[config.mk]
export PLATFORM = asap7
export DESIGN_NAME = sliding_window_agg
export DESIGN_NICKNAME = d
export VERILOG_FILES = /design/src/rtl/sliding_window_agg.sv
export SDC_FILE = /design/constraint.sdc
export NUM_CORES = 1
export LEC_CHECK = 0
export BUFFER_PORTS_ARGS = -buffer_cell BUFx2_ASAP7_75t_R
export CORE_MARGIN = 1
export CORE_UTILIZATION = 30
export CORNER = TC
export DETAILED_ROUTE_END_ITERATION = 8
export GPL_ROUTABILITY_DRIVEN = 0
export HOLD_SLACK_MARGIN = 8.0
export RECOVER_POWER = 50
export SETUP_SLACK_MARGIN = 5.0
export SYNTH_ARGS = -nofsm -noshare
export SYNTH_HDL_FRONTEND = slang
export SYNTH_SLANG_ARGS = --single-unit
[constraint.sdc]
# times in ps, capacitances in fF
create_clock -name clk -period 1400 [get_ports clk]
set_clock_uncertainty 10 [all_clocks]
set_input_delay 70 -clock clk [delete_from_list [all_inputs] [get_ports clk]]
set_output_delay 70 -clock clk [all_outputs]
set_load 1 [all_outputs]
[src/rtl/sliding_window_agg.sv]
// Sliding-window aggregation unit: event values accumulate into the head
// bucket, a period timer rotates the bucket ring, and a query returns the
// sum/max over all buckets one cycle later.
// Optional feature macro: SW_COUNT_EN adds per-bucket event counters and the
// out_count port (saturating total event count across the window).
module sliding_window_agg #(
    parameter int unsigned DATA_W       = 64,
    parameter int unsigned NUM_BUCKETS  = 4,
    parameter int unsigned SLIDE_PERIOD = 250,
    parameter int unsigned AGG_MODE     = 0
) (
    input  logic                              clk,
    input  logic                              rst,
    input  logic                              en,
    input  logic                              in_valid,
    input  logic [DATA_W-1:0]                 in_data,
    input  logic                              query,
    output logic                              out_valid,
    output logic [DATA_W-1:0]                 out_data,
    output logic                              slide,
    output logic [$clog2(NUM_BUCKETS)-1:0]    head_idx,
    output logic [$clog2(SLIDE_PERIOD)-1:0]   timer,
    output logic [NUM_BUCKETS*DATA_W-1:0]     buckets_flat
`ifdef SW_COUNT_EN
    ,
    output logic [31:0]                       out_count
`endif
);

    localparam int unsigned IDX_W = $clog2(NUM_BUCKETS);
    localparam int unsigned TMR_W = $clog2(SLIDE_PERIOD);
    localparam logic [DATA_W-1:0] IDENT =
        (AGG_MODE == 1) ? {1'b1, {(DATA_W-1){1'b0}}} : DATA_W'(0);

    logic [DATA_W-1:0] bucket_q [NUM_BUCKETS];
    logic [DATA_W-1:0] bucket_d [NUM_BUCKETS];
    logic [IDX_W-1:0]  head_q, head_d;
    logic [TMR_W-1:0]  timer_q, timer_d;
    logic              slide_c;
    logic              event_c;
    logic              query_c;
    logic [DATA_W-1:0] agg_c;

    // Combine two values according to the aggregation mode.
    function automatic logic [DATA_W-1:0] agg2(input logic [DATA_W-1:0] a,
                                               input logic [DATA_W-1:0] b);
        if (AGG_MODE == 1)
            return ($signed(a) > $signed(b)) ? a : b;
        else
            return a + b;
    endfunction

    // Next-state: timer, slide/rotation (applied before the event) and event update.
    always_comb begin
        slide_c = 1'b0;
        event_c = 1'b0;
        query_c = 1'b0;
        timer_d = timer_q;
        head_d  = head_q;
        for (int i = 0; i < NUM_BUCKETS; i++) bucket_d[i] = bucket_q[i];
        if (en) begin
            slide_c = (timer_q == TMR_W'(SLIDE_PERIOD - 1));
            event_c = in_valid;
            query_c = query;
            timer_d = slide_c ? TMR_W'(0) : timer_q + TMR_W'(1);
            if (slide_c) begin
                head_d = (head_q == IDX_W'(NUM_BUCKETS - 1)) ? IDX_W'(0) : head_q + IDX_W'(1);
                bucket_d[head_d] = IDENT;
            end
            if (event_c) bucket_d[head_d] = agg2(bucket_d[head_d], in_data);
        end
    end

    // Window reduction over the next-state buckets.
    always_comb begin
        agg_c = IDENT;
        for (int i = 0; i < NUM_BUCKETS; i++) agg_c = agg2(agg_c, bucket_d[i]);
    end

    // State and registered outputs.
    always_ff @(posedge clk or negedge rst) begin
        if (!rst) begin
            for (int i = 0; i < NUM_BUCKETS; i++) bucket_q[i] <= IDENT;
            head_q    <= '0;
            timer_q   <= '0;
            slide     <= 1'b0;
            out_valid <= 1'b0;
            out_data  <= '0;
        end else begin
            for (int i = 0; i < NUM_BUCKETS; i++) bucket_q[i] <= bucket_d[i];
            head_q    <= head_d;
            timer_q   <= timer_d;
            slide     <= slide_c;
            out_valid <= query_c;
            if (query_c) out_data <= agg_c;
        end
    end

    assign head_idx = head_q;
    assign timer    = timer_q;

    for (genvar g = 0; g < NUM_BUCKETS; g++) begin : g_flat
        assign buckets_flat[g*DATA_W +: DATA_W] = bucket_q[g];
    end

`ifdef SW_COUNT_EN
    localparam int unsigned CSUM_W = 33 + IDX_W;

    logic [31:0]       cnt_q [NUM_BUCKETS];
    logic [31:0]       cnt_d [NUM_BUCKETS];
    logic [CSUM_W-1:0] cnt_sum_c;
    logic [31:0]       cnt_tot_c;

    // Per-bucket saturating event counters, cleared with their bucket.
    always_comb begin
        for (int i = 0; i < NUM_BUCKETS; i++) cnt_d[i] = cnt_q[i];
        if (slide_c) cnt_d[head_d] = '0;
        if (event_c && (cnt_d[head_d] != 32'hFFFF_FFFF))
            cnt_d[head_d] = cnt_d[head_d] + 32'd1;
    end

    // Saturating total of the next-state counters.
    always_comb begin
        cnt_sum_c = '0;
        for (int i = 0; i < NUM_BUCKETS; i++) cnt_sum_c = cnt_sum_c + CSUM_W'(cnt_d[i]);
        cnt_tot_c = (cnt_sum_c > CSUM_W'(32'hFFFF_FFFF)) ? 32'hFFFF_FFFF : cnt_sum_c[31:0];
    end

    // Counter state and registered count output.
    always_ff @(posedge clk or negedge rst) begin
        if (!rst) begin
            for (int i = 0; i < NUM_BUCKETS; i++) cnt_q[i] <= '0;
            out_count <= '0;
        end else begin
            for (int i = 0; i < NUM_BUCKETS; i++) cnt_q[i] <= cnt_d[i];
            if (query_c) out_count <= cnt_tot_c;
        end
    end
`endif

endmodule

# After elaboration in Yosys (flattened, before gate mapping)
# Index checks and enable logic that the tools add are counted.
# totals
ram_bits	0
mem_count	0
reg_bits	332
input_bits	69
mem_bits_ro	0
output_inout_bits	332
latchBits	0
# classes
reduce_logical	2
bitwise_logic	4
div	0
muxes	18
addsub	6
n_mul	0
eq_ne	2
n_shift	0
n_lt_le_gt_ge	4
# op_table
cell	n
$mux 256	4
$add 64x64->64	4
$and 256x256->256	1
$bwmux 256	1
$demux 64 s2	2
$mux 64	4
$not 256->256	1
$bmux 64 s2	1
$add 8x1->8 const B	1
$eq 8x8->1 const B	1
$mux 8	1
$ge 3x3->1 const B	2
$lt 3x1->1 const B	2
$mux 2	3
$not 2->3	2
$add 2x1->2 const B	1
$eq 2x2->1 const B	1
$logic_and 1x1->1	2
$mux 1	2

# Logic depth before layout (Yosys ltp)
# Gate-level depths: netlist of the first run.
# depth
word_depth	21
mapped_depth	39
ltp_nobuf	37

# Least setup slack after synthesis of the first run
# OpenSTA, ideal clock, no wires.
# synth_path
path_type	reg-to-reg
start	reg timer_q[7], in the netlist timer[7]
end	reg out_data[61]
t_arrival_ps	1239.7
slack_ps	131.1
period_less_slack_ps	1268.9
stages_incl_launch_ff	39
n_path_buf	2
setup_ps	19.2
path_cell_list	DFFASRHQNx1 OR4x1 BUFx6f OA31x2 AO32x1 BUFx3 FAx1 INVx1 MAJx2 AO21x1 AO211x2 AO221x1 AO21x1 AO32x1 AO21x1 AO21x1 AO21x1 AO21x1 (+3 left out) AO22x1 FAx1 INVx1 FAx1 XOR2x2 AND2x2 INVx1 OR4x1 OA211x2 OA21x2 AO21x1 OA31x2 OA21x2 OA21x2 OR4x1 OA211x2 XNOR2x2 AO21x1
# synth_rtl
element	line	rtl
start, declared	38	logic [TMR_W-1:0] timer_q, timer_d;
start signal, assigned	92	timer_q <= timer_d;
end signal, assigned	95	if (query_c) out_data <= agg_c;
end, declared	19	output logic [DATA_W-1:0] out_data,

==> flow_summary.ini, run 1 <==
[run_status]
status = finished with violations
violations = max-slew violations

[cts]
htreeDepth = 1
numClockSinks = 332
postCtsSetupRepairBufs = 0
clkTransAtPathRegs_ps = 15
cts_tree = done
hold_buffers = 3
numCtsBuffers = 22
root_buffer = BUFx8
insertion_delay_ps = 102
cts.path.max_buffers = 3

[grt]
grt_pass1_wl_um = 18940
first_global_vias = 27940
overflow = 0
grt_usage = 0.1069
grt_max_degree = 88

[critical_path]
critPathRequiredTime_ps = 1468
crit_slowest_cell = FAx1
crit_path_frequent_cell = AO21x1
cp-end-kind = register
cp-start-kind = register
reg2reg_from = timer[7]
reg2regPathDepth = 35
setup.worst_path.start = timer[7]
cpPeakStageDelay_ps = 101
r2r_end = out_data[61]
arrival_ps = 1412
reg2reg_slack_ps = 57
crit_type = register to register
path_max_fanout = 6

[job]
maxCapViolCount = 0

[sta]
grt_setup_unrepaired = false
setup_viol = 0
slew_violations = 88
slew_headroom = -0.3805
tightest_slew_ps = 441.8
postLayoutSetupSlackWorst_ps = 56.60
hold_viol = 0
timing.final.crit_share = 0.9596
fmax_ghz = 0.7444
period_needed_ps = 1343
fin_setup_tns_ps = 0

[routing]
vias = 31980
drt-m2-wl_um = 4894
wl_m3_um = 6562
dr_wl_m4_um = 1684
top_layer = M5
drc_errors = 0
post_drt_wl_per_cell_um = 3.471
drt_iter0_markers = 683
ant_nets = 0
drt_wl_total_um = 13610
via_per_inst = 8.154
first_pass_iters = 4

[yosys]
synth_warnings = 1
yosysSeqAreaShare = 0.3166
ys_ff_latch = 332
syn-instance-count = 2907
syn_area_um2 = 397.5
synth.distinct_cells = 48
avgSynthCellArea_um2 = 0.1368

[min_path]
hold_end = buckets_flat[192]
worstHoldPathCells = 5
hp-start = in_data[0]
hold_class = primary input to register

[cells_and_area]
final_common_cell = INVx1
antenna_cells = 0
final_cell_mix = INVx1 (512), BUFx2 (413), DFFASRHQNx1 (332), TIEHIx1 (332), OAI22x1 (234)
drive_above_1_share = 0.3698
nFillCells = 6405
syn_to_final_growth_pct = 14.27
num-nets-final = 3769

[floorplan]
die_w_um = 38.40
core-area_um2 = 1315
design.die.area_um2 = 1475
start_util = 0.3023
rows = 134
ioPinCount = 401
die_h_um = 38.40

[placement]
io_buffer_count = 400
dp_hpwl_um = 10550
dp_slack_ps = 58.70
## flip-flops by register name, summed over array words and instances, names as in the netlist
register / cells
buckets_flat: 256
head_idx: 2
out_data: 64
out_valid: 1
slide: 1
timer: 8
## cell families after synthesis
group / after synthesis / share of synthesized area
AOI/OAI and AO/OA: 863 / 0.2686
xor gates and xnor gates: 251 / 0.1015
adders and majority gates: 232 / 0.09987
buffers and inverters: 652 / 0.08355
DFF: 332 / 0.3166
other: 1 / 0.0001100
and+or+nand+nor: 576 / 0.1298
## cell type report
cell class                 count  area, um2  share of cell area
sequential                   332      125.9              0.2770
tap                          336      9.798             0.02157
multi-input combinational   1922      238.4              0.5248
timing repair buffer         450      34.10             0.07507
clock inverter                 8      1.502            0.003306
tie                          332      14.52             0.03197
clock buffer                  29      7.611             0.01675
inverter                     513      22.47             0.04946
## metrics by stage
stage / hold slack [ps] / area (um2) / util / cells
2_1_floorplan: 38.84 / 412.0 / - / 3238
3_3_place_gp: 46.66 / 445.1 / 0.3385 / 3881
3_5_place_dp: 47.20 / 445.1 / 0.3385 / 3881
4_1_cts: 12.65 / 454.5 / 0.3457 / 3921
5_1_grt: 18.17 / 454.3 / 0.3455 / 3922
6_report: 21.87 / 454.3 / 0.3455 / 3922
## layer usage
layer,vias to the layer above,GRT usage
M6,0,0
M3,2519,0.2184
M4,371,0.03397
M5,0,0.02212
M1,10560,-
M2,18530,0.2471
M7,-,0
## synth_stat cells (all sizes together)
cell type / instances / share of area
AO221: 41 / 0.015
AND2: 138 / 0.030
INV: 513 / 0.056
NOR3: 1 / 0.00040
MAJ: 105 / 0.035
TIEHI: 1 / 0.00011
AOI21: 10 / 0.0029
XOR2: 126 / 0.051
AO32: 15 / 0.0044
AND3: 60 / 0.013
OA22: 7 / 0.0026
BUF: 139 / 0.027
OAI21: 21 / 0.0062
OA211: 73 / 0.021
NOR2: 71 / 0.016
NAND2: 161 / 0.035
AND4: 7 / 0.0018
AOI221: 2 / 0.0010
OR2: 88 / 0.019
NAND3: 9 / 0.0040
AOI211: 3 / 0.0013
AND5: 1 / 0.00029
OR3: 31 / 0.0068
OR5: 3 / 0.00088
FA: 127 / 0.065
OAI22: 234 / 0.086
OR4: 6 / 0.0015
OA221: 1 / 0.00059
OA31: 7 / 0.0039
AO222: 24 / 0.011
AO31: 4 / 0.0023
AO21: 171 / 0.038
OA21: 140 / 0.036
AO211: 2 / 0.0012
AOI22: 2 / 0.00073
DFFASRHQN: 332 / 0.32
AO22: 106 / 0.035
XNOR2: 125 / 0.051
## worst max path at each step
| stage | endpoint | slack [ps] |
|---|---|---|
| after detailed placement | out_data[61] | 59 |
| after global placement | out_data[61] | 75 |
| after floorplan | out_data[61] | 131 |
| after CTS | out_data[61] | 60 |
| after global routing | out_data[61] | 19 |
| final | out_data[61] | 57 |
## worst max-delay path: cells and delay by family, from the launching register on
family	cells	cell delay, ps
AO/OA/AOI/OAI	22	697
XOR/XNOR	3	131
adder cells (fa/ha/maj)	4	199
buffers and inverters	2	37
flip-flops	1	73
AND/OR/NAND/NOR	4	165
Power of run 1 is left out: the tool's default activity adds up to more than one toggle a clock period on the data nets, which glitch-free logic cannot reach.
==> run 2: changes to the inputs <==
--- a/config.mk
+++ b/config.mk
@@ -7,11 +7,12 @@
 export LEC_CHECK = 0
 export BUFFER_PORTS_ARGS = -buffer_cell BUFx2_ASAP7_75t_R
 export CORE_MARGIN = 1
-export CORE_UTILIZATION = 30
+export CORE_UTILIZATION = 50
 export CORNER = TC
 export DETAILED_ROUTE_END_ITERATION = 8
 export GPL_ROUTABILITY_DRIVEN = 0
 export HOLD_SLACK_MARGIN = 8.0
+export PLACE_DENSITY = 0.72
 export RECOVER_POWER = 50
 export SETUP_SLACK_MARGIN = 5.0
 export SYNTH_ARGS = -nofsm -noshare
==> run 2 against run 1 <==
The flow still finishes with violations (max-slew violations). Via count fell by 1.1%. Worst hold slack improved by 2.6 ps. First-iteration DRC count rose by 23%. Sequential cell count did not move. Global-route usage rose by 4.5 points. Cell area fell by 0.77%. Worst setup slack improved by 6.1 ps. Fmax rose by 0.45%.
==> flow_summary.ini, run 2 (same netlist as run 1, synthesis figures left out) <==
[grt]
overflow = 0
grt_pass1_wl_um = 16930
first_global_vias = 27750
grt_usage = 0.1521
grt_max_degree = 79

[routing]
wl_m3_um = 5668
post_drt_wl_per_cell_um = 3.081
drc_errors = 0
drt_wl_total_um = 11830
via_per_inst = 8.244
drt_iter0_markers = 839
dr_wl_m4_um = 1967
drt-m2-wl_um = 3721
top_layer = M6
vias = 31640
ant_nets = 0
first_pass_iters = 4

[cts]
numClockSinks = 332
cts.path.max_buffers = 3
cts_tree = done
postCtsSetupRepairBufs = 0
insertion_delay_ps = 97
numCtsBuffers = 21
htreeDepth = 1
clkTransAtPathRegs_ps = 18
root_buffer = BUFx8
hold_buffers = 4

[min_path]
hold_class = primary input to register

[run_status]
violations = max-slew violations
status = finished with violations

[sta]
slew_violations = 152
period_needed_ps = 1337
grt_setup_unrepaired = false
setup_viol = 0
tightest_slew_ps = 399.4
hold_viol = 0
timing.final.crit_share = 0.9552
fmax_ghz = 0.7478
postLayoutSetupSlackWorst_ps = 62.66
fin_setup_tns_ps = 0
slew_headroom = -0.2480

[critical_path]
cp-start-kind = register
crit_path_frequent_cell = AO21x1
worst-path-buf-inv = 3
path_max_fanout = 20
path_delay_family = compound AO/OA/AOI/OAI gates
cpPeakStageDelay_ps = 113
cp-end-kind = register
crit_type = register to register
critPathRequiredTime_ps = 1463
arrival_ps = 1401
crit_slowest_cell = DFFASRHQNx1

[placement]
io_buffer_count = 400
dp_slack_ps = 77.54
dp_hpwl_um = 8862

[cells_and_area]
final_cell_mix = INVx1 (512), BUFx2 (410), DFFASRHQNx1 (332), TIEHIx1 (332), OAI22x1 (234)
syn_to_final_growth_pct = 13.39
nFillCells = 4385
antenna_cells = 0
final_common_cell = INVx1
drive_above_1_share = 0.3682
ff_latch_area_um2 = 125.9
largest_reg_flops = 256
num-nets-final = 3760
multi_input_area_um2 = 238.4

[floorplan]
design.die.area_um2 = 911.9
rows = 104
die_w_um = 30.20
core-area_um2 = 790.0
ioPinCount = 401
start_util = 0.5032
die_h_um = 30.20

[job]
maxCapViolCount = 0
run 2: per-layer routing:
metal / GRT usage / vias to the layer above
M1: - / 10540
M2: 0.3495 / 17790
M3: 0.3088 / 2938
M4: 0.05354 / 368
M5: 0.03315 / 6
M6: 0 / 0
M7: 0 / -
run 2: through the flow:
step	hold WS, ps	util	cell area [um2]	instances
after floorplan	38.84	-	412.0	3238
after global placement	47.16	0.5597	442.2	3798
after detailed placement	47.96	0.5597	442.2	3798
after CTS	11.26	0.5711	451.2	3838
after global routing	20.78	0.5706	450.8	3838
final	24.48	0.5706	450.8	3838
run 2: worst paths after layout:
kind	startpoint	endpoint	slack [ps]	cells after the start
setup reg to reg	head_idx[0]	out_data[61]	63	33
hold reg to reg	out_data[17]	out_data[17]	47	1
min in group asynchronous	rst	buckets_flat[250]	33	4
max in group asynchronous	rst	buckets_flat[147]	956	6
hold / removal	in_data[0]	buckets_flat[192]	24	5
setup / recovery	head_idx[0]	out_data[61]	63	33
run 2: area by class of cell:
class,instances,share of cell area
tap,261,0.01688
sequential,332,0.2792
timing repair buffer,442,0.07387
multi-input combinational,1922,0.5289
clock buffer,29,0.01669
tie,332,0.03221
clock inverter,7,0.002393
inverter,513,0.04984
run 2: worst register-to-register path, delay by kind of cell, from the launching register on:
kind / cells / stage delay (ps)
compound gates: 19 / 607
simple gates: 5 / 209
xor+xnor: 4 / 167
fa+ha+maj: 2 / 128
flops: 1 / 113
buf+inv: 3 / 83
Power of run 2 is left out for the same reason.
==> run 3: changes to the inputs <==
--- a/config.mk
+++ b/config.mk
@@ -5,6 +5,7 @@
 export SDC_FILE = /design/constraint.sdc
 export NUM_CORES = 1
 export LEC_CHECK = 0
+export ABC_AREA = 1
 export BUFFER_PORTS_ARGS = -buffer_cell BUFx2_ASAP7_75t_R
 export CORE_MARGIN = 1
 export CORE_UTILIZATION = 50
@@ -12,7 +13,7 @@
 export DETAILED_ROUTE_END_ITERATION = 8
 export GPL_ROUTABILITY_DRIVEN = 0
 export HOLD_SLACK_MARGIN = 8.0
-export PLACE_DENSITY = 0.72
+export PLACE_DENSITY = 0.71
 export RECOVER_POWER = 50
 export SETUP_SLACK_MARGIN = 5.0
 export SYNTH_ARGS = -nofsm -noshare
==> run 3 against run 2 <==
The flow still finishes with violations (max-slew violations). Cell count up 42%. Synthesized cell count up 56%. Register-to-register slack worse by 6 ps. Largest cell class unchanged. Critical path type unchanged. Fmax down 0.43%. Worst hold slack worse by 1.5 ps.
==> flow_summary.ini, run 3 <==
[run_status]
status = finished with violations
violations = max-slew violations

[placement]
io_buffer_count = 400
dp_hpwl_um = 13840

[yosys]
synth_flop_cell = DFFASRHQNx1
yosysTopAreaCellShare = 0.2391
synth.distinct_cells = 42
ys_ff_latch = 332
async_reset_ff_frac = 1.000
syn_area_um2 = 526.3
syn-instance-count = 4530
ys_top_cells_by_area = DFFASRHQNx1 (24%), AO21x1 (12%), INVx1 (6.1%)
synthMostInstantiatedCell = INVx1
synth_warnings = 1
yosysSeqAreaShare = 0.2391
synth_common_cells = INVx1 (734), AO21x1 (707), NOR2x1 (351), NAND2x1 (338), DFFASRHQNx1 (332)
avgSynthCellArea_um2 = 0.1162
synth_area_leader_cell = DFFASRHQNx1

[floorplan]
design.die.area_um2 = 1186
rows = 119
start_util = 0.5056
die_w_um = 34.44
core-area_um2 = 1041
ioPinCount = 401
die_h_um = 34.44

[cells_and_area]
final_cell_mix = INVx1 (731), AO21x1 (707), BUFx2 (414)
antenna_cells = 0
drive_above_1_share = 0.2548
multi_input_area_um2 = 349.4
ff_latch_area_um2 = 125.9
utilization = 0.5543
syn_to_final_growth_pct = 9.646
nFillCells = 6033
final_common_cell = INVx1
num-nets-final = 5322
largest_reg_flops = 256

[routing]
via_per_inst = 8.291
top_layer = M7
vias = 45100
first_pass_iters = 6
drt_iter0_markers = 1184
drt-m2-wl_um = 4946
drc_errors = 0
post_drt_wl_per_cell_um = 3.274
dr_wl_m4_um = 2962
drt_wl_total_um = 17810
ant_nets = 0
wl_m3_um = 9005

[sta]
slew_headroom = -0.2640
fin_setup_tns_ps = 0
setup_viol = 0
grt_setup_unrepaired = false
timing.final.crit_share = 0.9594
tightest_slew_ps = 404.5
period_needed_ps = 1343
fmax_ghz = 0.7445
slew_violations = 222
hold_viol = 0

[cts]
cts.path.max_buffers = 3
numClockSinks = 332
htreeDepth = 1
cts_resized = 0
root_buffer = BUFx8
numCtsBuffers = 22
cts_tree = done
hold_buffers = 7
clkTransAtPathRegs_ps = 16
insertion_delay_ps = 101
postCtsSetupRepairBufs = 0

[critical_path]
reg2reg_slack_ps = 57
crit_slowest_cell = FAx1
reg2regPathDepth = 35
setup.worst_path.start = timer[5]
reg2reg_from = timer[5]
cp-end-kind = register
cp-start-kind = register
r2r_end = out_data[61]
critPathRequiredTime_ps = 1457
crit_type = register to register
arrival_ps = 1400
cpPeakStageDelay_ps = 91
path_max_fanout = 18
crit_path_frequent_cell = AO21x1

[grt]
overflow = 0
first_global_vias = 38510
grt_usage = 0.1736
grt_max_degree = 107
grt_pass1_wl_um = 24930

[min_path]
worstHoldPathCells = 4
hold_class = primary input to register
hold_end = buckets_flat[0]
hp-start = in_data[0]

[pwr]
peakVddDrop_mv = 2.989
powerDensity_nw_per_um2 = 4278
post-layout-total-power_mw = 2.468
p_leak_nw = 403.1

[job]
maxCapViolCount = 0
## run 3: worst max-delay path by stage
stage / to / depth (start not counted) / slack, ps
2_1_floorplan: out_data[51] / 38 / 248
5_1_grt: out_data[61] / 35 / 20
3_5_place_dp: out_data[51] / 35 / 91
4_1_cts: out_data[61] / 35 / 88
6_report: out_data[61] / 35 / 57
3_3_place_gp: out_data[51] / 35 / 99
## run 3: critical path: cells and delay by family, from the launching register on
family | cells | cell delay (ps)
flip-flops | 1 | 72
AND/OR/NAND/NOR | 5 | 155
XOR/XNOR | 1 | 89
AO/OA/AOI/OAI | 21 | 588
buffers and inverters | 4 | 97
adder cells (fa/ha/maj) | 4 | 279
## run 3: stage by stage
| step | hold slack [ps] | setup WS, ps | instance area (um2) | std cells |
|---|---|---|---|---|
| floorplan | 38.84 | 248.0 | 540.8 | 4861 |
| global placement | 47.52 | 99.25 | 567.9 | 5393 |
| detailed placement | 47.60 | 91.34 | 567.9 | 5393 |
| CTS | 17.07 | 88.42 | 577.3 | 5439 |
| global route | 18.28 | 20.29 | 577.1 | 5439 |
| finish | 22.95 | 56.85 | 577.1 | 5439 |
## run 3: per-layer routing
| metal | vias to the layer above | track usage |
|---|---|---|
| M1 | 15470 | - |
| M2 | 24800 | 0.3615 |
| M3 | 4320 | 0.3734 |
| M4 | 493 | 0.05948 |
| M5 | 15 | 0.05079 |
| M6 | 2 | 0 |
| M7 | - | 0 |
## run 3: report_power, final
part	internal, mW	switching [mW]
combinational	0.833	0.998
sequential	0.342	0.0563
clock	0.126	0.114
total	1.30	1.17
## run 3: final cells by class
class	instances	share of cell area
clock buffers	33	0.01450
multi-input cells	3222	0.6055
clock inverters	6	0.0008843
well taps	298	0.01506
inverters	743	0.05675
repair buffers	473	0.06402
tie cells	332	0.02516
flip-flops and latches	332	0.2181
## run 3: logic make-up after synthesis
| family | synth area share |
|---|---|
| compound gates | 0.3315 |
| simple gates | 0.2214 |
| buf+inv | 0.09685 |
| flops | 0.2391 |
| xor+xnor | 0.06128 |
| fa+ha+maj | 0.04975 |
| other cells | 0.00008311 |
No activity file was read; power rests on OpenSTA's default activity.
